===== src/rtl/mem_port_arbiter_if.sv =====
// Bundle of client and memory-side signals around the shared memory port.
// The arbiter takes the slave view; the clients and the memory take the master view.
`ifndef DEFAULT_MADDR_WIDTH
`define DEFAULT_MADDR_WIDTH 16
`endif
`ifndef DEFAULT_MDATA_WIDTH
`define DEFAULT_MDATA_WIDTH 16
`endif

interface mem_port_arbiter_if #(
  parameter int MADDR_WIDTH = `DEFAULT_MADDR_WIDTH,
  parameter int MDATA_WIDTH = `DEFAULT_MDATA_WIDTH
) ();
  logic                   rd_req;
  logic [MADDR_WIDTH-1:0] rd_addr;
  logic                   rd_ack;
  logic [MDATA_WIDTH-1:0] rd_data;
  logic                   rd_err;

  logic                   wr_req;
  logic [MADDR_WIDTH-1:0] wr_addr;
  logic [MDATA_WIDTH-1:0] wr_data;
  logic                   wr_ack;
  logic                   wr_err;

  logic                   mem_read_enable;
  logic                   mem_write_enable;
  logic [MADDR_WIDTH-1:0] mem_addr;
  logic [MDATA_WIDTH-1:0] mem_write_data;
  logic [MDATA_WIDTH-1:0] mem_read_data;
  logic                   mem_read_ready;
  logic                   mem_write_ready;

  logic                   busy;

  modport slave (
    input  rd_req, rd_addr, wr_req, wr_addr, wr_data,
    input  mem_read_data, mem_read_ready, mem_write_ready,
    output rd_ack, rd_data, rd_err, wr_ack, wr_err,
    output mem_read_enable, mem_write_enable, mem_addr, mem_write_data,
    output busy
  );

  modport master (
    output rd_req, rd_addr, wr_req, wr_addr, wr_data,
    output mem_read_data, mem_read_ready, mem_write_ready,
    input  rd_ack, rd_data, rd_err, wr_ack, wr_err,
    input  mem_read_enable, mem_write_enable, mem_addr, mem_write_data,
    input  busy
  );
endinterface


===== src/rtl/mem_port_arbiter.sv =====
// Round-robin arbiter giving the single memory port to the read or write client,
// with registered address/data, ready handshake, timeout abort and one-cycle acks.
`ifndef DEFAULT_MADDR_WIDTH
`define DEFAULT_MADDR_WIDTH 16
`endif
`ifndef DEFAULT_MDATA_WIDTH
`define DEFAULT_MDATA_WIDTH 16
`endif

module mem_port_arbiter #(
  parameter int MADDR_WIDTH    = `DEFAULT_MADDR_WIDTH,
  parameter int MDATA_WIDTH    = `DEFAULT_MDATA_WIDTH,
  parameter int TIMEOUT_CYCLES = 64
) (
  input logic             clock,
  input logic             reset,
  mem_port_arbiter_if.slave bus
);

  typedef enum logic [1:0] {IDLE, RD_BUSY, WR_BUSY, DONE} state_t;

  localparam int CNT_W = (TIMEOUT_CYCLES > 1) ? $clog2(TIMEOUT_CYCLES) : 1;
  localparam logic [CNT_W-1:0] LAST_COUNT =
    CNT_W'((TIMEOUT_CYCLES > 0) ? (TIMEOUT_CYCLES - 1) : 0);

  state_t                 state;
  logic [CNT_W-1:0]       timeout_count;
  logic                   last_served_write;
  logic                   timeout_hit;

  logic                   rd_ack_q;
  logic                   rd_err_q;
  logic [MDATA_WIDTH-1:0] rd_data_q;
  logic                   wr_ack_q;
  logic                   wr_err_q;
  logic                   read_enable_q;
  logic                   write_enable_q;
  logic [MADDR_WIDTH-1:0] addr_q;
  logic [MDATA_WIDTH-1:0] write_data_q;
  logic                   busy_q;

  // A zero TIMEOUT_CYCLES leaves the counter running but never aborts.
  assign timeout_hit = (TIMEOUT_CYCLES != 0) && (timeout_count == LAST_COUNT);

  always_ff @(posedge clock or negedge reset) begin
    if (!reset) begin
      state             <= IDLE;
      timeout_count     <= '0;
      last_served_write <= 1'b1;
      rd_ack_q          <= 1'b0;
      rd_err_q          <= 1'b0;
      rd_data_q         <= '0;
      wr_ack_q          <= 1'b0;
      wr_err_q          <= 1'b0;
      read_enable_q     <= 1'b0;
      write_enable_q    <= 1'b0;
      addr_q            <= '0;
      write_data_q      <= '0;
      busy_q            <= 1'b0;
    end else begin
      case (state)
        IDLE: begin
          // On a tie the read wins only if the write was served last.
          if (bus.rd_req && (!bus.wr_req || last_served_write)) begin
            state             <= RD_BUSY;
            read_enable_q     <= 1'b1;
            addr_q            <= bus.rd_addr;
            busy_q            <= 1'b1;
            timeout_count     <= '0;
            last_served_write <= 1'b0;
          end else if (bus.wr_req) begin
            state             <= WR_BUSY;
            write_enable_q    <= 1'b1;
            addr_q            <= bus.wr_addr;
            write_data_q      <= bus.wr_data;
            busy_q            <= 1'b1;
            timeout_count     <= '0;
            last_served_write <= 1'b1;
          end
        end

        RD_BUSY: begin
          // Ready takes priority over a timeout landing on the same edge.
          if (bus.mem_read_ready) begin
            state         <= DONE;
            read_enable_q <= 1'b0;
            rd_data_q     <= bus.mem_read_data;
            rd_ack_q      <= 1'b1;
            rd_err_q      <= 1'b0;
          end else if (timeout_hit) begin
            state         <= DONE;
            read_enable_q <= 1'b0;
            rd_data_q     <= '0;
            rd_ack_q      <= 1'b1;
            rd_err_q      <= 1'b1;
          end else begin
            timeout_count <= timeout_count + 1'b1;
          end
        end

        WR_BUSY: begin
          if (bus.mem_write_ready) begin
            state          <= DONE;
            write_enable_q <= 1'b0;
            wr_ack_q       <= 1'b1;
            wr_err_q       <= 1'b0;
          end else if (timeout_hit) begin
            state          <= DONE;
            write_enable_q <= 1'b0;
            wr_ack_q       <= 1'b1;
            wr_err_q       <= 1'b1;
          end else begin
            timeout_count <= timeout_count + 1'b1;
          end
        end

        DONE: begin
          state    <= IDLE;
          rd_ack_q <= 1'b0;
          rd_err_q <= 1'b0;
          wr_ack_q <= 1'b0;
          wr_err_q <= 1'b0;
          busy_q   <= 1'b0;
        end

        default: state <= IDLE;
      endcase
    end
  end

  assign bus.rd_ack           = rd_ack_q;
  assign bus.rd_err           = rd_err_q;
  assign bus.rd_data          = rd_data_q;
  assign bus.wr_ack           = wr_ack_q;
  assign bus.wr_err           = wr_err_q;
  assign bus.mem_read_enable  = read_enable_q;
  assign bus.mem_write_enable = write_enable_q;
  assign bus.mem_addr         = addr_q;
  assign bus.mem_write_data   = write_data_q;
  assign bus.busy             = busy_q;

endmodule

===== src/flat_wrapper.sv =====
// flat-port wrapper written by rule: the top's interface ports become plain ports
module mem_port_arbiter_flat 
#(
  parameter int MADDR_WIDTH    = `DEFAULT_MADDR_WIDTH,
  parameter int MDATA_WIDTH    = `DEFAULT_MDATA_WIDTH,
  parameter int TIMEOUT_CYCLES = 64
)
  (clock, reset, bus_rd_req, bus_rd_addr, bus_wr_req, bus_wr_addr, bus_wr_data, bus_mem_read_data, bus_mem_read_ready, bus_mem_write_ready, bus_rd_ack, bus_rd_data, bus_rd_err, bus_wr_ack, bus_wr_err, bus_mem_read_enable, bus_mem_write_enable, bus_mem_addr, bus_mem_write_data, bus_busy);
  mem_port_arbiter_if #(.MADDR_WIDTH(MADDR_WIDTH), .MDATA_WIDTH(MDATA_WIDTH)) bus_i ();
  input logic clock;
  input logic reset;
  input wire logic [$bits(bus_i.rd_req)-1:0] bus_rd_req;
  input wire logic [$bits(bus_i.rd_addr)-1:0] bus_rd_addr;
  input wire logic [$bits(bus_i.wr_req)-1:0] bus_wr_req;
  input wire logic [$bits(bus_i.wr_addr)-1:0] bus_wr_addr;
  input wire logic [$bits(bus_i.wr_data)-1:0] bus_wr_data;
  input wire logic [$bits(bus_i.mem_read_data)-1:0] bus_mem_read_data;
  input wire logic [$bits(bus_i.mem_read_ready)-1:0] bus_mem_read_ready;
  input wire logic [$bits(bus_i.mem_write_ready)-1:0] bus_mem_write_ready;
  output wire logic [$bits(bus_i.rd_ack)-1:0] bus_rd_ack;
  output wire logic [$bits(bus_i.rd_data)-1:0] bus_rd_data;
  output wire logic [$bits(bus_i.rd_err)-1:0] bus_rd_err;
  output wire logic [$bits(bus_i.wr_ack)-1:0] bus_wr_ack;
  output wire logic [$bits(bus_i.wr_err)-1:0] bus_wr_err;
  output wire logic [$bits(bus_i.mem_read_enable)-1:0] bus_mem_read_enable;
  output wire logic [$bits(bus_i.mem_write_enable)-1:0] bus_mem_write_enable;
  output wire logic [$bits(bus_i.mem_addr)-1:0] bus_mem_addr;
  output wire logic [$bits(bus_i.mem_write_data)-1:0] bus_mem_write_data;
  output wire logic [$bits(bus_i.busy)-1:0] bus_busy;
  assign bus_i.rd_req = bus_rd_req;
  assign bus_i.rd_addr = bus_rd_addr;
  assign bus_i.wr_req = bus_wr_req;
  assign bus_i.wr_addr = bus_wr_addr;
  assign bus_i.wr_data = bus_wr_data;
  assign bus_i.mem_read_data = bus_mem_read_data;
  assign bus_i.mem_read_ready = bus_mem_read_ready;
  assign bus_i.mem_write_ready = bus_mem_write_ready;
  assign bus_rd_ack = bus_i.rd_ack;
  assign bus_rd_data = bus_i.rd_data;
  assign bus_rd_err = bus_i.rd_err;
  assign bus_wr_ack = bus_i.wr_ack;
  assign bus_wr_err = bus_i.wr_err;
  assign bus_mem_read_enable = bus_i.mem_read_enable;
  assign bus_mem_write_enable = bus_i.mem_write_enable;
  assign bus_mem_addr = bus_i.mem_addr;
  assign bus_mem_write_data = bus_i.mem_write_data;
  assign bus_busy = bus_i.busy;
  mem_port_arbiter #(.MADDR_WIDTH(MADDR_WIDTH), .MDATA_WIDTH(MDATA_WIDTH), .TIMEOUT_CYCLES(TIMEOUT_CYCLES)) u_core (.clock(clock), .reset(reset), .bus(bus_i));
endmodule

===== config.mk =====
export PLATFORM = asap7
export DESIGN_NAME = mem_port_arbiter_flat
export DESIGN_NICKNAME = d
export VERILOG_FILES = /design/src/rtl/mem_port_arbiter_if.sv /design/src/rtl/mem_port_arbiter.sv /design/src/flat_wrapper.sv
export SDC_FILE = /design/constraint.sdc
export NUM_CORES = 1
export LEC_CHECK = 0
export ABC_AREA = 0
export BUFFER_PORTS_ARGS = -buffer_cell BUFx2_ASAP7_75t_R
export CORE_MARGIN = 1.2
export CORE_UTILIZATION = 51
export CORNER = TC
export DETAILED_ROUTE_END_ITERATION = 6
export PLACE_DENSITY = 0.81
export SETUP_SLACK_MARGIN = 30.0
export SLEW_MARGIN = 30
export SYNTH_ARGS = -nofsm -noshare
export SYNTH_HDL_FRONTEND = slang
export SYNTH_SLANG_ARGS = --single-unit

===== constraint.sdc =====
# times in ps, capacitances in fF
create_clock -name clock -period 330 [get_ports clock]
set_input_delay 49.5 -clock clock [delete_from_list [all_inputs] [get_ports clock]]
set_output_delay 49.5 -clock clock [all_outputs]
set_load 2 [all_outputs]

===== asap7_excerpts/config.mk =====
# Excerpt of asap7/config.mk
# A value set with ?= is a default, which the design's own settings replace.
export DONT_USE_CELLS          = *x1p*_ASAP7* *xp*_ASAP7*
export DONT_USE_CELLS          += SDF* ICG*
export MIN_ROUTING_LAYER       ?= M2
export MIN_CLK_ROUTING_LAYER   ?= M4
export MAX_ROUTING_LAYER       ?= M7

===== asap7_excerpts/tech.lef =====
# Excerpt of asap7/lef/asap7_tech_1x_201209.lef
LAYER M1
  TYPE ROUTING ;
  DIRECTION VERTICAL ;
  PITCH 0.036 ;
  WIDTH 0.018 ;
END M1
LAYER M2
  TYPE ROUTING ;
  DIRECTION HORIZONTAL ;
  WIDTH 0.018 ;
  PITCH 0.045 0.036 ;
END M2
LAYER M3
  TYPE ROUTING ;
  DIRECTION VERTICAL ;
  PITCH 0.036 ;
  WIDTH 0.018 ;
END M3
LAYER M4
  TYPE ROUTING ;
  DIRECTION HORIZONTAL ;
  PITCH 0.048 ;
  WIDTH 0.024 ;
END M4
LAYER M5
  TYPE ROUTING ;
  DIRECTION VERTICAL ;
  PITCH 0.048 ;
  WIDTH 0.024 ;
END M5
LAYER M6
  TYPE ROUTING ;
  DIRECTION HORIZONTAL ;
  PITCH 0.064 ;
  WIDTH 0.032 ;
END M6
LAYER M7
  TYPE ROUTING ;
  DIRECTION VERTICAL ;
  PITCH 0.064 ;
  WIDTH 0.032 ;
  TYPE ROUTING ;
  DIRECTION VERTICAL ;
END M7
# Excerpt of asap7/lef/asap7sc7p5t_28_R_1x_220121a.lef
SITE asap7sc7p5t
  CLASS CORE ;
  SIZE 0.054 BY 0.270 ;
END asap7sc7p5t

===== asap7_excerpts/setRC.tcl =====
# Excerpt of asap7/setRC.tcl
# Resistance in kohm and capacitance in fF, per um of wire. Final timing uses extracted values instead.
set_layer_rc -layer M2 -resistance 4.62311E-02 -capacitance 1.84542E-01
set_layer_rc -layer M3 -resistance 3.63251E-02 -capacitance 1.53955E-01
set_layer_rc -layer M4 -resistance 2.03083E-02 -capacitance 1.89434E-01
set_layer_rc -layer M5 -resistance 1.93005E-02 -capacitance 1.71593E-01
set_layer_rc -layer M6 -resistance 1.18619E-02 -capacitance 1.76146E-01
set_layer_rc -layer M7 -resistance 1.25311E-02 -capacitance 1.47030E-01
set_wire_rc -signal -resistance 3.23151E-02 -capacitance 1.73323E-01
set_wire_rc -clock -resistance 5.13971E-02 -capacitance 1.44549E-01

===== asap7_excerpts/cells.lib =====
/* Parts of the Liberty data used for synthesis and timing (excerpt, values as in the source). It
   holds, for a selection of cell families, the type with the most total area after synthesis of the
   first run. It also covers part of the worst setup path after synthesis of the first run. Some of
   that path's arcs have their delay table, with only the index points near the path's slews and
   loads. Of an arc's conditions, only those that set its delay on the path are kept. All files have
   the units and conditions of the first. Other cells, attributes and tables are omitted. */
/* asap7/lib/NLDM/asap7sc7p5t_AO_RVT_TT_nldm_211120.lib.gz */
library (asap7sc7p5t_AO_RVT_TT_nldm_211120) {
  delay_model : table_lookup;
  capacitive_load_unit (1,ff);
  leakage_power_unit : "1pW";
  time_unit : "1ps";
  voltage_unit : "1V";
  nom_temperature : 25;
  nom_voltage : 0.7;
  operating_conditions (PVT_0P7V_25C) {
    process : 1;
    temperature : 25;
    voltage : 0.7;
  }
  cell (AOI21x1_ASAP7_75t_R) {
    area : 0.11664;
    leakage_power () {
      value : 126.959;
    }
    pin (Y) {
      direction : output;
      function : "(!A1 * !B) + (!A2 * !B)";
    }
    pin (A1) {
      direction : input;
      capacitance : 1.11252;
      rise_capacitance : 1.09883;
      fall_capacitance : 1.11252;
    }
    pin (A2) {
      direction : input;
      capacitance : 0.963289;
      rise_capacitance : 0.963289;
      fall_capacitance : 0.962465;
    }
    pin (B) {
      direction : input;
      capacitance : 1.13437;
      rise_capacitance : 1.13437;
      fall_capacitance : 1.1324;
    }
  }
}
/* asap7/lib/NLDM/asap7sc7p5t_INVBUF_RVT_TT_nldm_220122.lib.gz */
library (asap7sc7p5t_INVBUF_RVT_TT_nldm_211120) {
  lu_table_template (delay_template_7x7_x1) {
    variable_1 : input_net_transition;
    variable_2 : total_output_net_capacitance;
  }
  cell (BUFx6f_ASAP7_75t_R) {
    area : 0.1458;
    pin (Y) {
      direction : output;
      function : "A";
      timing () {
        related_pin : "A";
        timing_sense : positive_unate;
        timing_type : combinational;
        cell_fall (delay_template_7x7_x1) {
          index_1 ("20, 40");
          index_2 ("5.76, 11.52, 23.04");
          values ( \
            "23.4789, 27.2467, 33.9522", \
            "29.6023, 33.501, 40.2615" \
          );
        }
      }
    }
    pin (A) {
      direction : input;
      capacitance : 1.20287;
      rise_capacitance : 1.20169;
      fall_capacitance : 1.20287;
    }
  }
  cell (INVx1_ASAP7_75t_R) {
    area : 0.04374;
    leakage_power () {
      value : 51.1588;
    }
    pin (Y) {
      direction : output;
      function : "!A";
    }
    pin (A) {
      direction : input;
      capacitance : 0.619928;
      rise_capacitance : 0.619928;
      fall_capacitance : 0.619647;
    }
  }
}
/* asap7/lib/NLDM/asap7sc7p5t_OA_RVT_TT_nldm_211120.lib.gz */
library (asap7sc7p5t_OA_RVT_TT_nldm_211120) {
  lu_table_template (delay_template_7x7_x1) {
    variable_1 : input_net_transition;
    variable_2 : total_output_net_capacitance;
  }
  cell (OAI21x1_ASAP7_75t_R) {
    area : 0.11664;
    pin (Y) {
      direction : output;
      function : "(!A1 * !A2) + (!B)";
      timing () {
        related_pin : "B";
        timing_sense : negative_unate;
        timing_type : combinational;
        when : "(!A1 * A2)";
        cell_rise (delay_template_7x7_x1) {
          index_1 ("10, 20");
          index_2 ("0.72, 1.44, 2.88");
          values ( \
            "7.60253, 9.22537, 12.1412", \
            "10.0604, 12.2765, 15.8883" \
          );
        }
      }
    }
    pin (A1) {
      direction : input;
      capacitance : 1.1124;
      rise_capacitance : 1.1124;
      fall_capacitance : 1.09705;
    }
    pin (A2) {
      direction : input;
      capacitance : 0.952497;
      rise_capacitance : 0.952497;
      fall_capacitance : 0.952422;
    }
    pin (B) {
      direction : input;
      capacitance : 1.25069;
      rise_capacitance : 1.24855;
      fall_capacitance : 1.25069;
    }
  }
}
/* asap7/lib/NLDM/asap7sc7p5t_SEQ_RVT_TT_nldm_220123.lib */
library (asap7sc7p5t_SEQ_RVT_TT_nldm_220123) {
  lu_table_template (delay_template_7x7) {
    variable_1 : input_net_transition;
    variable_2 : total_output_net_capacitance;
  }
  cell (DFFASRHQNx1_ASAP7_75t_R) {
    area : 0.37908;
    leakage_power () {
      value : 288.555;
    }
    pin (QN) {
      direction : output;
      function : "IQN";
      timing () {
        related_pin : "CLK";
        timing_sense : non_unate;
        timing_type : rising_edge;
        cell_fall (delay_template_7x7) {
          index_1 ("5, 10");
          index_2 ("2.88, 5.76, 11.52");
          values ( \
            "67.2161, 80.6453, 102.26", \
            "68.9454, 82.3745, 103.994" \
          );
        }
      }
    }
    pin (CLK) {
      direction : input;
      capacitance : 0.462899;
      rise_capacitance : 0.462899;
      fall_capacitance : 0.461096;
    }
    pin (D) {
      direction : input;
      capacitance : 0.561679;
      rise_capacitance : 0.561679;
      fall_capacitance : 0.558755;
    }
    pin (RESETN) {
      direction : input;
      capacitance : 0.73979;
      rise_capacitance : 0.73979;
      fall_capacitance : 0.737324;
    }
    pin (SETN) {
      direction : input;
      capacitance : 1.07945;
      rise_capacitance : 1.07724;
      fall_capacitance : 1.07945;
    }
    ff (IQN,IQNN) {
      clear : "!SETN";
      clocked_on : "CLK";
      next_state : "!D";
      preset : "!RESETN";
    }
  }
}
/* asap7/lib/NLDM/asap7sc7p5t_SIMPLE_RVT_TT_nldm_211120.lib.gz */
library (asap7sc7p5t_SIMPLE_RVT_TT_nldm_211120) {
  lu_table_template (delay_template_7x7_x1) {
    variable_1 : input_net_transition;
    variable_2 : total_output_net_capacitance;
  }
  cell (AND2x2_ASAP7_75t_R) {
    area : 0.08748;
    pin (Y) {
      direction : output;
      function : "(A * B)";
      timing () {
        related_pin : "B";
        timing_sense : positive_unate;
        timing_type : combinational;
        cell_fall (delay_template_7x7_x1) {
          index_1 ("10, 20");
          index_2 ("1.44, 2.88");
          values ( \
            "20.6979, 23.8095", \
            "24.3725, 27.4639" \
          );
        }
      }
    }
    pin (A) {
      direction : input;
      capacitance : 0.483326;
      rise_capacitance : 0.483326;
      fall_capacitance : 0.470103;
    }
    pin (B) {
      direction : input;
      capacitance : 0.526322;
      rise_capacitance : 0.526025;
      fall_capacitance : 0.526322;
    }
  }
  cell (OR5x1_ASAP7_75t_R) {
    area : 0.11664;
    pin (Y) {
      direction : output;
      function : "(A) + (B) + (C) + (D) + (E)";
      timing () {
        related_pin : "B";
        timing_sense : positive_unate;
        timing_type : combinational;
        cell_fall (delay_template_7x7_x1) {
          index_1 ("40, 80");
          index_2 ("1.44, 2.88, 5.76");
          values ( \
            "52.3407, 59.5825, 71.4489", \
            "60.2643, 67.7799, 79.8665" \
          );
        }
      }
    }
    pin (A) {
      direction : input;
      capacitance : 0.516661;
      rise_capacitance : 0.516661;
      fall_capacitance : 0.515297;
    }
    pin (B) {
      direction : input;
      capacitance : 0.469667;
      rise_capacitance : 0.458156;
      fall_capacitance : 0.469667;
    }
    pin (C) {
      direction : input;
      capacitance : 0.468006;
      rise_capacitance : 0.456165;
      fall_capacitance : 0.468006;
    }
    pin (D) {
      direction : input;
      capacitance : 0.468636;
      rise_capacitance : 0.457041;
      fall_capacitance : 0.468636;
    }
    pin (E) {
      direction : input;
      capacitance : 0.505944;
      rise_capacitance : 0.493509;
      fall_capacitance : 0.505944;
    }
  }
}

Word level (Yosys, flattened, before mapping)

Index checks and enable logic that the tools add are counted.

Add/sub/neg operators: 1
Equal/unequal tests: 12
Muxes and demuxes: 36
Bitwise operators: 1
Reduce and logical (&&, ||, !) cells: 21

Operators by type and width:

| cell                | number |
|---|---|
| $mux 16             | 4 |
| $mux 6              | 5 |
| $pmux 6 s3          | 1 |
| $pmux 1 s2          | 7 |
| $reduce_bool 2->1   | 7 |
| $mux 1              | 13 |
| $mux 2              | 5 |
| $reduce_and 2->1    | 5 |
| $ne 3x2->1 const B  | 3 |
| $ne 2x2->1 const B  | 4 |
| $pmux 2 s4          | 1 |
| $reduce_and 4->1    | 2 |
| $add 6x1->6 const B | 1 |
| $eq 6x6->1 const B  | 1 |
| $reduce_and 3->1    | 2 |
| $eq 2x2->1 const B  | 2 |
| $reduce_bool 3->1   | 1 |
| $eq 2x1->1 const B  | 1 |
| $logic_not 2->1     | 1 |
| $ne 2x1->1 const B  | 1 |
| $logic_and 1x1->1   | 1 |
| $logic_not 1->1     | 1 |
| $logic_or 1x1->1    | 1 |
| $not 1->1           | 1 |

Register bits: 64
Input bits: 70
Logic and storage cells: 84

Depth between registers and ports, before layout

Gate-level depths: netlist of the first run.

Depth after elaboration: 5
Depth in mapped cells: 7

Worst setup path before layout of the first run

OpenSTA, ideal clock, no wires.

Path kind: reg-to-reg
Start: reg u_core.timeout_count[1]
End: reg u_core.state[1]
Arrival time: 261.0 ps
Data required time: 301.4 ps
Path slack: 40.4 ps
Cell stages (with the launch flop): 7
Path through: DFFASRHQNx1 OR5x1 OR2x2 AND2x2 OR3x2 BUFx6f OAI21x1

Word-level cells in the longest chain between the ends: 4
Elaborated cells on any way between the ends: 5
Classes of those cells: eq/ne (1); mux (4)

Ends and longest elaborated chain:

| item                      | RTL line                | RTL |
|---|---|---|
| start: declaration        | mem_port_arbiter.sv:27  | `logic [CNT_W-1:0] timeout_count;` |
| start signal: assignment  | mem_port_arbiter.sv:97  | `timeout_count <= timeout_count + 1'b1;` |
| start signal: assignment  | mem_port_arbiter.sv:113 | `timeout_count <= timeout_count + 1'b1;` |
| $eq 6x6->1 *              | mem_port_arbiter.sv:43  | `assign timeout_hit = (TIMEOUT_CYCLES != 0) && (timeout_count == LAST_COUNT);` |
| $mux 2 *                  | --                      |  |
| $mux 2 (on tied branches) | --                      |  |
| $pmux 2 s4 *              | --                      |  |
| end signal: assignment    | mem_port_arbiter.sv:47  | `state <= IDLE;` |
| end signal: assignment    | mem_port_arbiter.sv:65  | `state <= RD_BUSY;` |
| end signal: assignment    | mem_port_arbiter.sv:72  | `state <= WR_BUSY;` |
| end: declaration          | mem_port_arbiter.sv:26  | `state_t state;` |

Mark *: on every way between the ends. The rest lies on a longest branch, timed or not.
A chain may end at the register's enable or synchronous reset.

Worst setup path after layout of the first run

Start: reg u_core.timeout_count[2]
End: reg u_core.read_enable_q (netlist: u_core.bus.mem_read_enable)

Word-level cells in the longest chain between the ends: 3

Ends and longest elaborated chain:

| item                              | RTL line               | RTL |
|---|---|---|
| $eq 6x6->1                        | mem_port_arbiter.sv:43 |  |
| $ne 3x2->1 (no source line)       | --                     |  |
| $reduce_and 3->1 (no source line) | --                     |  |
| end signal: assignment            | mem_port_arbiter.sv:55 | `read_enable_q <= 1'b0;` |
| end signal: assignment            | mem_port_arbiter.sv:66 | `read_enable_q <= 1'b1;` |
| end signal: assignment            | mem_port_arbiter.sv:86 | `read_enable_q <= 1'b0;` |
| end: declaration                  | mem_port_arbiter.sv:36 | `logic read_enable_q;` |

Every way passes these cells.

Use of the excerpt's cells after synthesis of the first run

Cells by type:

| cell type                     | number | area of all instances (um^2) |
|---|---|---|
| DFFASRHQNx1                   | 64     | 24.261 |
| INVx1                         | 83     | 3.630 |
| AOI21x1                       | 22     | 2.566 |
| AND2x2                        | 24     | 2.100 |
| OAI21x1                       | 6      | 0.700 |
| BUFx6f                        | 2      | 0.292 |
| OR5x1                         | 1      | 0.117 |
| types not in the excerpt (17) | 123    | 12.189 |
| total                         | 325    | 45.854 |

Worst setup path after synthesis of the first run, arc by arc

OpenSTA, ideal clock, no wires.

Path kind: reg-to-reg
Clock arrival at the launching flip-flop: 0.0 ps

Arc by arc:

| cell type   | timing arc | transitions  | input transition (ps) | fanout | load (fF) | arc delay (ps) | arrival at the output (ps) |
|---|---|---|---|---|---|---|---|
| DFFASRHQNx1 | CLK to QN  | rise to fall | 0.0                   | 6      | 4.27      | 72.0           | 72.0 |
| OR5x1       | B to Y     | fall to fall | 47.0                  | 4      | 3.08      | 61.8           | 133.8 |
| OR2x2       | B to Y     | fall to fall | 33.1                  | 2      | 1.10      | 30.4           | 164.2 |
| AND2x2      | B to Y     | fall to fall | 10.8                  | 2      | 1.17      | 20.4           | 184.6 |
| OR3x2       | C to Y     | fall to fall | 9.1                   | 9      | 4.39      | 43.6           | 228.2 |
| BUFx6f      | A to Y     | fall to fall | 24.7                  | 10     | 6.09      | 25.1           | 253.3 |
| OAI21x1     | B to Y     | fall to rise | 12.0                  | 1      | 0.56      | 7.7            | 261.0 |

Arrival time: 261.0 ps
Data required time: 301.4 ps
Path slack: 40.4 ps

==> results.yml, run 1 <==
outcome:
  status: "completed"
timing:
  grt_setup_unrepaired: "false"
  setup_viol: 0
  finalHoldViolCount: 0
  timing.final.ws_setup_ps: 39.46
  setup_tns_ps: 0
  final.setup_skew_ps: 5.391
  slew_violations: 0
  min_period_over_period_pct: 88.04
  tightest_slew_ps: 153.3
  max_clock_freq_mhz: 3442
  relSlewSlack_pct: 52.09
  min_period_ps: 290.5
cells_and_area:
  nNetsFinal: 608
  fin_cells: 611
  stdcell_area_um2: 62.42
  diodes: 0
  drive_gt1_share_pct: 42.36
  fill_cells: 441
  syn2layout_area_growth_pct: 36.12
setup_path:
  reg2reg_slack_ps: 39
  critPathLaunch: "u_core.timeout_count[2]$_DFFE_PN0P_"
  r2r-start: "u_core.timeout_count[2]$_DFFE_PN0P_"
  r2r-end: "u_core.bus.mem_read_enable$_DFFE_PN0P_"
  crit_required_ps: 388
  rr_worst_depth: 5
  path_max_fanout: 18
  path_class: "reg -> reg"
  cp.arrival_ps: 349
  critPathCaptureType: "register"
  start_kind: "register"
  endpoint: "u_core.bus.mem_read_enable$_DFFE_PN0P_"
floorplanning:
  die_x_um: 11.88
  start_util_pct: 53.16
  die_area_um2: 141.2
  io-pin-count: 125
  design.core.area_um2: 86.26
  num_rows: 34
  die_h_um: 11.88
drt:
  first_pass_iters: 4
  drc: 0
  dr_total_vias: 3627
  viasPerCell: 5.936
  post_drt_wl_per_cell_um: 1.656
  initialDrtViolationCount: 75
  ant_nets: 0
  drt-total-wl_um: 1012
yosys:
  synth_area_leaders: "DFFASRHQNx1 (53%), INVx1 (7.9%), AOI21x1 (5.6%)"
  synth.top_cell.area_share_pct: 52.91
  ys_ff_latch: 64
  synthFlopType: "DFFASRHQNx1"
  netlist_area_um2: 45.85
  avgSynthCellArea_um2: 0.1411
  synthArstFlopShare_pct: 100.0
  ys_top_cells_by_count: "INVx1 (83), DFFASRHQNx1 (64), AO21x1 (26), AND2x2 (24), AOI21x1 (22)"
  yosys.area.top_type: "DFFASRHQNx1"
  syn_inst: 325
  synth_cell_types: 24
  yosysSeqAreaShare_pct: 52.91
  synth_warnings: 1
  synth_most_common_cell: "INVx1"
clock_tree:
  clock_latency_ps: 63
  cts_buffer_depth: 2
  cts-resized-gates: 0
  cts_tree: "built"
  clk_pin_slew_worst_paths_ps: 33
  root_buffer: "BUFx2"
  htree_levels: 3
  numCtsBuffers: 9
  clkSinkCount: 64
grt:
  grt_use_m3_pct: 16.51
  grt_pass1_vias: 3381
  use_m4_pct: 3.367
  grt-ovfl-total: 0
  grtUsagem2_pct: 18.76
  grt_max_degree: 34
  globalRouteTotalUtil_pct: 8.603
  busiest_layer: "M2"
  grt_pass1_wl_um: 1557
power:
  power_frac_comb_pct: 49.1
  p_seq_share_pct: 37.2
  power.switching_w: 0.0004403
  power.density_nw_per_um2: 18330
  leakage_nw: 41.84
  max-vdd-ir-drop_mv: 5.478
  clkPwrFrac_pct: 13.7
  netSwitchingFraction_pct: 38.48
  p_int_w: 0.0007037
  total_power_w: 0.001144
place:
  numPortBuffers: 124
  dp_slack_ps: 28.93
  place_hpwl_um: 777.5
  placed_cells: 575
  place_area_um2: 59.31
  gp_congestion: 0.5327
worst_hold_path:
  holdCritPathClass: "in -> async"
job:
  drv_cap: 0
sequential cells by signal, indices dropped and copies added, names as in the netlist:
signal and flops:
u_core.bus.mem_read_enable 1, u_core.bus.busy 1, u_core.last_served_write 1, u_core.bus.mem_write_enable 1
u_core.timeout_count 6, u_core.bus.wr_err 1, u_core.bus.mem_write_data 16, u_core.bus.rd_err 1
u_core.bus.wr_ack 1, u_core.bus.rd_ack 1, u_core.state 2, u_core.bus.rd_data 16
u_core.bus.mem_addr 16
worst min-delay path by stage:
stage	start	end	slack, ps	depth (start not counted)
after floorplan	reset	u_core.last_served_write$_DFFE_PN1P_	23	0
after global placement	u_core.bus.mem_write_enable$_DFFE_PN0P_	u_core.bus.mem_write_enable$_DFFE_PN0P_	56	1
after detailed placement	u_core.bus.busy$_DFFE_PN0P_	u_core.bus.busy$_DFFE_PN0P_	58	1
after CTS	bus_mem_read_data[8]	u_core.bus.rd_data[8]$_DFFE_PN0P_	0.02	2
after global routing	reset	u_core.bus.mem_addr[5]$_DFFE_PN0P_	6	1
final	reset	u_core.bus.mem_addr[5]$_DFFE_PN0P_	4	1
worst max-delay path, cell delays in order (launching register included):
cell and delay [ps]:
DFFASRHQNx1 69, OR5x1 63, OR2x2 32, AND2x2 21, OR3x2 56, AO32x1 43
what timing repair did:
item	in CTS	in global routing
setup endpoints to repair	17	16
hold buffers	0	16
setup buffers	3	1
pin swaps	0	1
hold endpoints to repair	0	16
kinds of logic after synthesis:
family | count (synthesis) | synth area share [%]
flip-flops | 64 | 52.91
AND/OR/NAND/NOR | 66 | 12.81
AO/OA/AOI/OAI | 96 | 23.37
other | 1 | 0.09539
XOR/XNOR | 1 | 0.3498
buffers and inverters | 97 | 10.46
per-stage QoR:
step / utilization, % / hold WS (ps)
floorplan: - / 22.83
global placement: 68.76 / 56.50
detailed placement: 68.76 / 57.87
CTS: 70.91 / 0.01848
global route: 72.36 / 5.990
finish: 72.36 / 4.458
final cells by class:
cell class	count	area (µm²)	area share, %
clock inverters	3	0.2479	0.3971
clock buffers	13	1.341	2.149
well taps	68	1.983	3.177
flip-flops and latches	64	24.26	38.87
tie cells	64	2.799	4.485
inverters	83	3.630	5.816
multi-input cells	163	16.75	26.84
repair buffers	153	11.40	18.27
power by group through the flow:
stage	clock, W	combinational [W]	sequential, W
2_1_floorplan	0	0.000396	0.000428
3_3_place_gp	0	0.000537	0.000436
3_5_place_dp	0	0.000547	0.000438
4_1_cts	0.000157	0.000557	0.000427
5_1_grt	0.000165	0.000591	0.000432
6_report	0.000156	0.000562	0.000426
placed cells by master (no fill, tap or decap), types with 12 or more instances in the layout:
cell type,instances
AND2x2,24
AO21x1,26
AOI21x1,22
BUFx2,150
BUFx3,12
DFFASRHQNx1,64
INVx1,83
NAND2x1,21
OA211x2,18
TIEHIx1,64
metal layers:
layer / routed length, µm / vias up
M1: - / 1396
M2: 323 / 1897
M3: 475 / 259
M4: 143 / 75
M5: 70 / 0
M6: 0 / 0
M7: 0 / -
No activity file was read; power rests on OpenSTA's default activity.
==> run 2: changes to the inputs <==
- CORE_MARGIN: 1.2 -> 2
- PLACE_DENSITY: 0.81 -> 0.83
==> results.yml, run 2 (same netlist as run 1, synthesis figures left out) <==
outcome:
  status: "completed"
setup_path:
  crit_family: "simple AND/OR/NAND/NOR gates"
  start_kind: "register"
  path_class: "reg -> reg"
  cp.arrival_ps: 352
  critPathLaunch: "u_core.timeout_count[3]$_DFFE_PN0P_"
  crit_path_max_incr_delay_ps: 74
  timing.critical_path.buf_inv: 0
  critPathCaptureType: "register"
  crit_required_ps: 387
  crit_path_top_delay_cell: "DFFASRHQNx1"
  r2r-start: "u_core.timeout_count[3]$_DFFE_PN0P_"
  path_max_fanout: 18
  crit_chain: "OR5x1, OR2x2, AND2x2, OR3x2, AO22x1"
place:
  gp_congestion: 0.5564
  numPortBuffers: 124
  place_hpwl_um: 895
floorplanning:
  design.core.area_um2: 86.26
  die_x_um: 13.48
  num_rows: 34
  start_util_pct: 53.16
  die_h_um: 13.48
  die_area_um2: 181.8
  io-pin-count: 125
power:
  leakage_nw: 42.04
  p_seq_share_pct: 37.2
  clkPwrFrac_pct: 13.6
  power.density_nw_per_um2: 18340
  p_int_w: 0.0007055
  netSwitchingFraction_pct: 38.51
  max-vdd-ir-drop_mv: 5.353
  power.switching_w: 0.0004420
  power_frac_comb_pct: 49.2
  total_power_w: 0.001148
cells_and_area:
  layout_commonest_cell: "BUFx2"
  layout_common_cells: "BUFx2 (151), INVx1 (83), DFFASRHQNx1 (64), TIEHIx1 (64), AO21x1 (26)"
  diodes: 0
  drive_gt1_share_pct: 42.57
  nNetsFinal: 610
  syn2layout_area_growth_pct: 36.47
drt:
  drc: 0
  initialDrtViolationCount: 158
  first_pass_iters: 3
  drt-total-wl_um: 1120
  viasPerCell: 5.945
  dr_total_vias: 3644
  ant_nets: 0
  post_drt_wl_per_cell_um: 1.827
worst_hold_path:
  holdCritPathClass: "in -> async"
clock_tree:
  numCtsBuffers: 9
  cts_tree: "built"
  clkSinkCount: 64
  cts_buffer_depth: 2
  root_buffer: "BUFx2"
  cts-resized-gates: 0
  clock_latency_ps: 62
  clk_pin_slew_worst_paths_ps: 33
  htree_levels: 3
grt:
  globalRouteTotalUtil_pct: 7.136
  grt_max_degree: 39
  grt-ovfl-total: 0
  grt_pass1_vias: 3370
  grt_pass1_wl_um: 1655
timing:
  grt_setup_unrepaired: "false"
  max_clock_freq_mhz: 3396
  setup_viol: 0
  min_period_ps: 294.5
  min_period_over_period_pct: 89.23
  slew_violations: 0
  tightest_slew_ps: 125.7
  finalHoldViolCount: 0
  worst_hold_slack_ps: 13.35
  final.setup_skew_ps: 5.165
  setup_tns_ps: 0
  relSlewSlack_pct: 60.72
job:
  drv_cap: 0
[run 2: changes by cell type in the layout (fill, tap and decap cells not counted), sizes merged]
cell  previous run  this run
BUF            166       168
[run 2: power groups by stage]
stage | sequential, W | combinational (W) | clock [W]
floorplan | 0.000428 | 0.000396 | 0
finish | 0.000427 | 0.000564 | 0.000156
CTS | 0.000428 | 0.000560 | 0.000158
global placement | 0.000437 | 0.000541 | 0
detailed placement | 0.000438 | 0.000551 | 0
global route | 0.000432 | 0.000596 | 0.000164
[run 2: area by class of cell]
cell class | count | area [µm²]
Sequential cell | 64 | 24.26
Fill cell | 424 | 23.68
Multi-Input combinational cell | 163 | 16.75
Timing Repair Buffer | 155 | 11.56
Inverter | 83 | 3.630
Tie cell | 64 | 2.799
Tap cell | 68 | 1.983
Clock buffer | 13 | 1.341
Clock inverter | 3 | 0.2479
[run 2: path summary, 6_finish.rpt]
kind / to / cells after the start / slack (ps)
worst max-delay path: u_core.bus.rd_data[2]$_DFFE_PN0P_ / 5 / 36
worst min-delay path: u_core.bus.mem_write_data[12]$_DFFE_PN0P_ / 2 / 13
worst max register to register: u_core.bus.rd_data[2]$_DFFE_PN0P_ / 5 / 36
worst min register to register: u_core.bus.mem_addr[10]$_DFFE_PN0P_ / 1 / 55
max in group asynchronous: u_core.bus.rd_data[2]$_DFFE_PN0P_ / 3 / 209
min in group clock: u_core.bus.mem_write_data[8]$_DFFE_PN0P_ / 3 / 17
[run 2: worst reg2reg max path, stage delays in order, from the launching register on]
cell and delay [ps]:
DFFASRHQNx1 74, OR5x1 65, OR2x2 32, AND2x2 21, OR3x2 55, AO22x1 43
[run 2: layer usage]
metal,vias to the layer above,track usage (%),routed length [µm]
M7,-,0,0
M1,1400,-,-
M3,274,13.19,512
M2,1886,14.40,366
M5,2,4.317,97
M4,82,3.473,143
M6,0,0,0
[run 2: repair_timing]
action	CTS	global route
setup buffers	2	3
endpoints found under the hold margin	9	8
hold buffers	9	8
endpoints found under the setup margin	15	18
pin swaps	0	1
cloned	0	0
[run 2: metrics by stage]
stage	cell area (µm²)	util (%)	cells	setup WS (ps)
3_3_place_gp	59.31	68.76	575	34.03
2_1_floorplan	48.61	-	388	40.43
4_1_cts	61.73	71.57	602	30.45
5_1_grt	62.58	72.55	613	30.61
3_5_place_dp	59.31	68.76	575	30.99
6_report	62.58	72.55	613	35.54
==> run 3: changes to the inputs <==
- ABC_AREA: 0 -> 1
- CORE_MARGIN: 2 -> not set
- CORE_UTILIZATION: 51 -> 52
- HOLD_SLACK_MARGIN: not set -> 15.0
- PLACE_DENSITY: 0.83 -> 0.84
==> results.yml, run 3 <==
cells_and_area:
  syn2layout_area_growth_pct: 41.15
  nNetsFinal: 682
  fin_cells: 687
  layout_common_cells: "BUFx2 (215), INVx1 (68), DFFASRHQNx1 (64), TIEHIx1 (64), OAI21x1 (56)"
  diodes: 0
  drive_gt1_share_pct: 39.87
  layout_commonest_cell: "BUFx2"
setup_path:
  crit_path_top_delay_cell: "DFFASRHQNx1"
  critPathLaunch: "u_core.state[0]$_DFFE_PN0P_"
  rr_worst_depth: 6
  crit_path_max_incr_delay_ps: 97
  start_kind: "register"
  cp.arrival_ps: 332
  r2r-end: "u_core.bus.mem_addr[2]$_DFFE_PN0P_"
  r2r-start: "u_core.state[0]$_DFFE_PN0P_"
  crit_required_ps: 377
  path_max_fanout: 33
  critPathCaptureType: "register"
  reg2reg_slack_ps: 45
  path_class: "reg -> reg"
  crit_chain: "NAND2x2, NOR2x2, BUFx6f, OAI21x1, OAI22x1, BUFx2"
power:
  max-vdd-ir-drop_mv: 6.104
  leakage_nw: 46.20
  power.density_nw_per_um2: 17520
outcome:
  status: "completed"
drt:
  drt-total-wl_um: 1222
  ant_nets: 0
  drc: 0
  dr_total_vias: 4198
  viasPerCell: 6.111
  initialDrtViolationCount: 61
  first_pass_iters: 4
  post_drt_wl_per_cell_um: 1.779
timing:
  finalHoldViolCount: 0
  final.setup_skew_ps: 5.699
  slew_violations: 0
  relSlewSlack_pct: 61.70
  min_period_ps: 285.0
  max_clock_freq_mhz: 3508
  grt_setup_unrepaired: "false"
  setup_viol: 0
  min_period_over_period_pct: 86.37
  tightest_slew_ps: 122.6
  setup_tns_ps: 0
clock_tree:
  clock_latency_ps: 64
  htree_levels: 3
  clk_pin_slew_worst_paths_ps: 38
  cts-resized-gates: 0
  cts_tree: "built"
  cts_buffer_depth: 2
  clkSinkCount: 64
  numCtsBuffers: 9
  root_buffer: "BUFx2"
yosys:
  ys_top_cells_by_count: "INVx1 (68), DFFASRHQNx1 (64), OAI21x1 (56), NAND2x1 (28), NOR2x1 (25)"
  synthFlopType: "DFFASRHQNx1"
  synth_cell_types: 23
  synth_xor_area_share_pct: 0.3250
  synthArstFlopShare_pct: 100.0
  synth_warnings: 1
  yosys.area.top_type: "DFFASRHQNx1"
  synthSimpleGateAreaFrac_pct: 16.81
  ys_ff_latch: 64
  syn_inst: 343
  avgSynthCellArea_um2: 0.1439
  yosys.area_share.adder_pct: 0
  netlist_area_um2: 49.35
  synth_most_common_cell: "INVx1"
  synth.top_cell.area_share_pct: 49.16
  yosysSeqAreaShare_pct: 49.16
  synth_compound_area_share_pct: 23.84
  synth_area_leaders: "DFFASRHQNx1 (49%), OAI21x1 (13%), INVx1 (6.0%)"
  synth_comb_area_leader: "compound AO/OA/AOI/OAI gates"
grt:
  grt_max_degree: 39
  grt_pass1_vias: 3967
  globalRouteTotalUtil_pct: 10.70
  grt_pass1_wl_um: 1874
  grt-ovfl-total: 0
worst_hold_path:
  whs_path_depth: 4
  holdCritPathClass: "in -> reg"
  min_to: "u_core.bus.rd_data[6]$_DFFE_PN0P_"
  min_from: "bus_mem_read_data[6]"
place:
  gp_congestion: 0.5500
  numPortBuffers: 124
  place_hpwl_um: 852.9
  placed_cells: 589
floorplanning:
  io-pin-count: 125
  die_h_um: 11.74
  num_rows: 35
  die_area_um2: 137.9
  design.core.area_um2: 91.34
  die_x_um: 11.74
  start_util_pct: 54.03
job:
  drv_cap: 0
-- run 3: critical path: cells and delay by family, from the launching register on --
kind / cells / cell delay, ps
flops: 1 / 97
simple gates: 2 / 47
compound gates: 2 / 40
buf+inv: 2 / 69
-- run 3: power by group --
group / leakage [nW] / switching [W] / internal [W]
Sequential: 10.8 / 0.0000769 / 0.000367
Clock: 1.76 / 0.0000930 / 0.0000606
Combinational: 33.6 / 0.000355 / 0.000268
-- run 3: what timing repair did --
item	CTS	global route
hold buffers	69	13
endpoints found under the hold margin	76	13
setup buffers	0	0
-- run 3: how the worst max path moves through the flow --
stage	cells past startpoint	to
final	6	u_core.bus.mem_addr[2]$_DFFE_PN0P_
after global routing	6	u_core.bus.mem_addr[2]$_DFFE_PN0P_
after detailed placement	5	u_core.bus.rd_data[7]$_DFFE_PN0P_
after floorplan	7	u_core.bus.rd_data[10]$_DFFE_PN0P_
after global placement	5	u_core.bus.rd_data[11]$_DFFE_PN0P_
after CTS	5	u_core.bus.rd_data[5]$_DFFE_PN0P_
-- run 3: cell families (layout without fill, tap and decap cells) --
logic type                Yosys count  in the layout
and+or+nand+nor                    86             86
xor gates and xnor gates            1              1
buffers and inverters              88            299
AOI/OAI and AO/OA                 103            103
DFF                                64             64
other                               1             64
-- run 3: metrics by stage --
| stage | setup WS, ps | utilization, % | hold WS [ps] | power, W | area (µm²) |
|---|---|---|---|---|---|
| floorplan | 73.19 | - | 22.83 | 0.0008590 | 52.11 |
| global placement | 64.71 | 68.06 | 56.59 | 0.001003 | 62.17 |
| detailed placement | 56.58 | 68.06 | 57.18 | 0.001015 | 62.17 |
| CTS | 53.10 | 75.23 | 15.38 | 0.001212 | 68.72 |
| global route | 39.87 | 76.27 | 15.20 | 0.001263 | 69.66 |
| finish | 44.98 | 76.27 | 17.78 | 0.001221 | 69.66 |
-- run 3: layer usage --
metal | up-vias | global-route usage (%) | wire [µm]
M7 | - | 0 | 0
M6 | 0 | 0 | 0
M5 | 0 | 5.356 | 87
M4 | 96 | 2.719 | 127
M3 | 331 | 22.59 | 640
M2 | 2209 | 21.81 | 366
M1 | 1562 | - | -
-- run 3: final cells by class --
cell class	instances	area, µm²
clock buffers	11	1.064
clock inverters	5	0.4520
fillers	418	21.68
inverters	73	3.281
multi-input cells	190	20.22
flip-flops and latches	64	24.26
well taps	70	2.041
tie cells	64	2.799
repair buffers	210	15.54
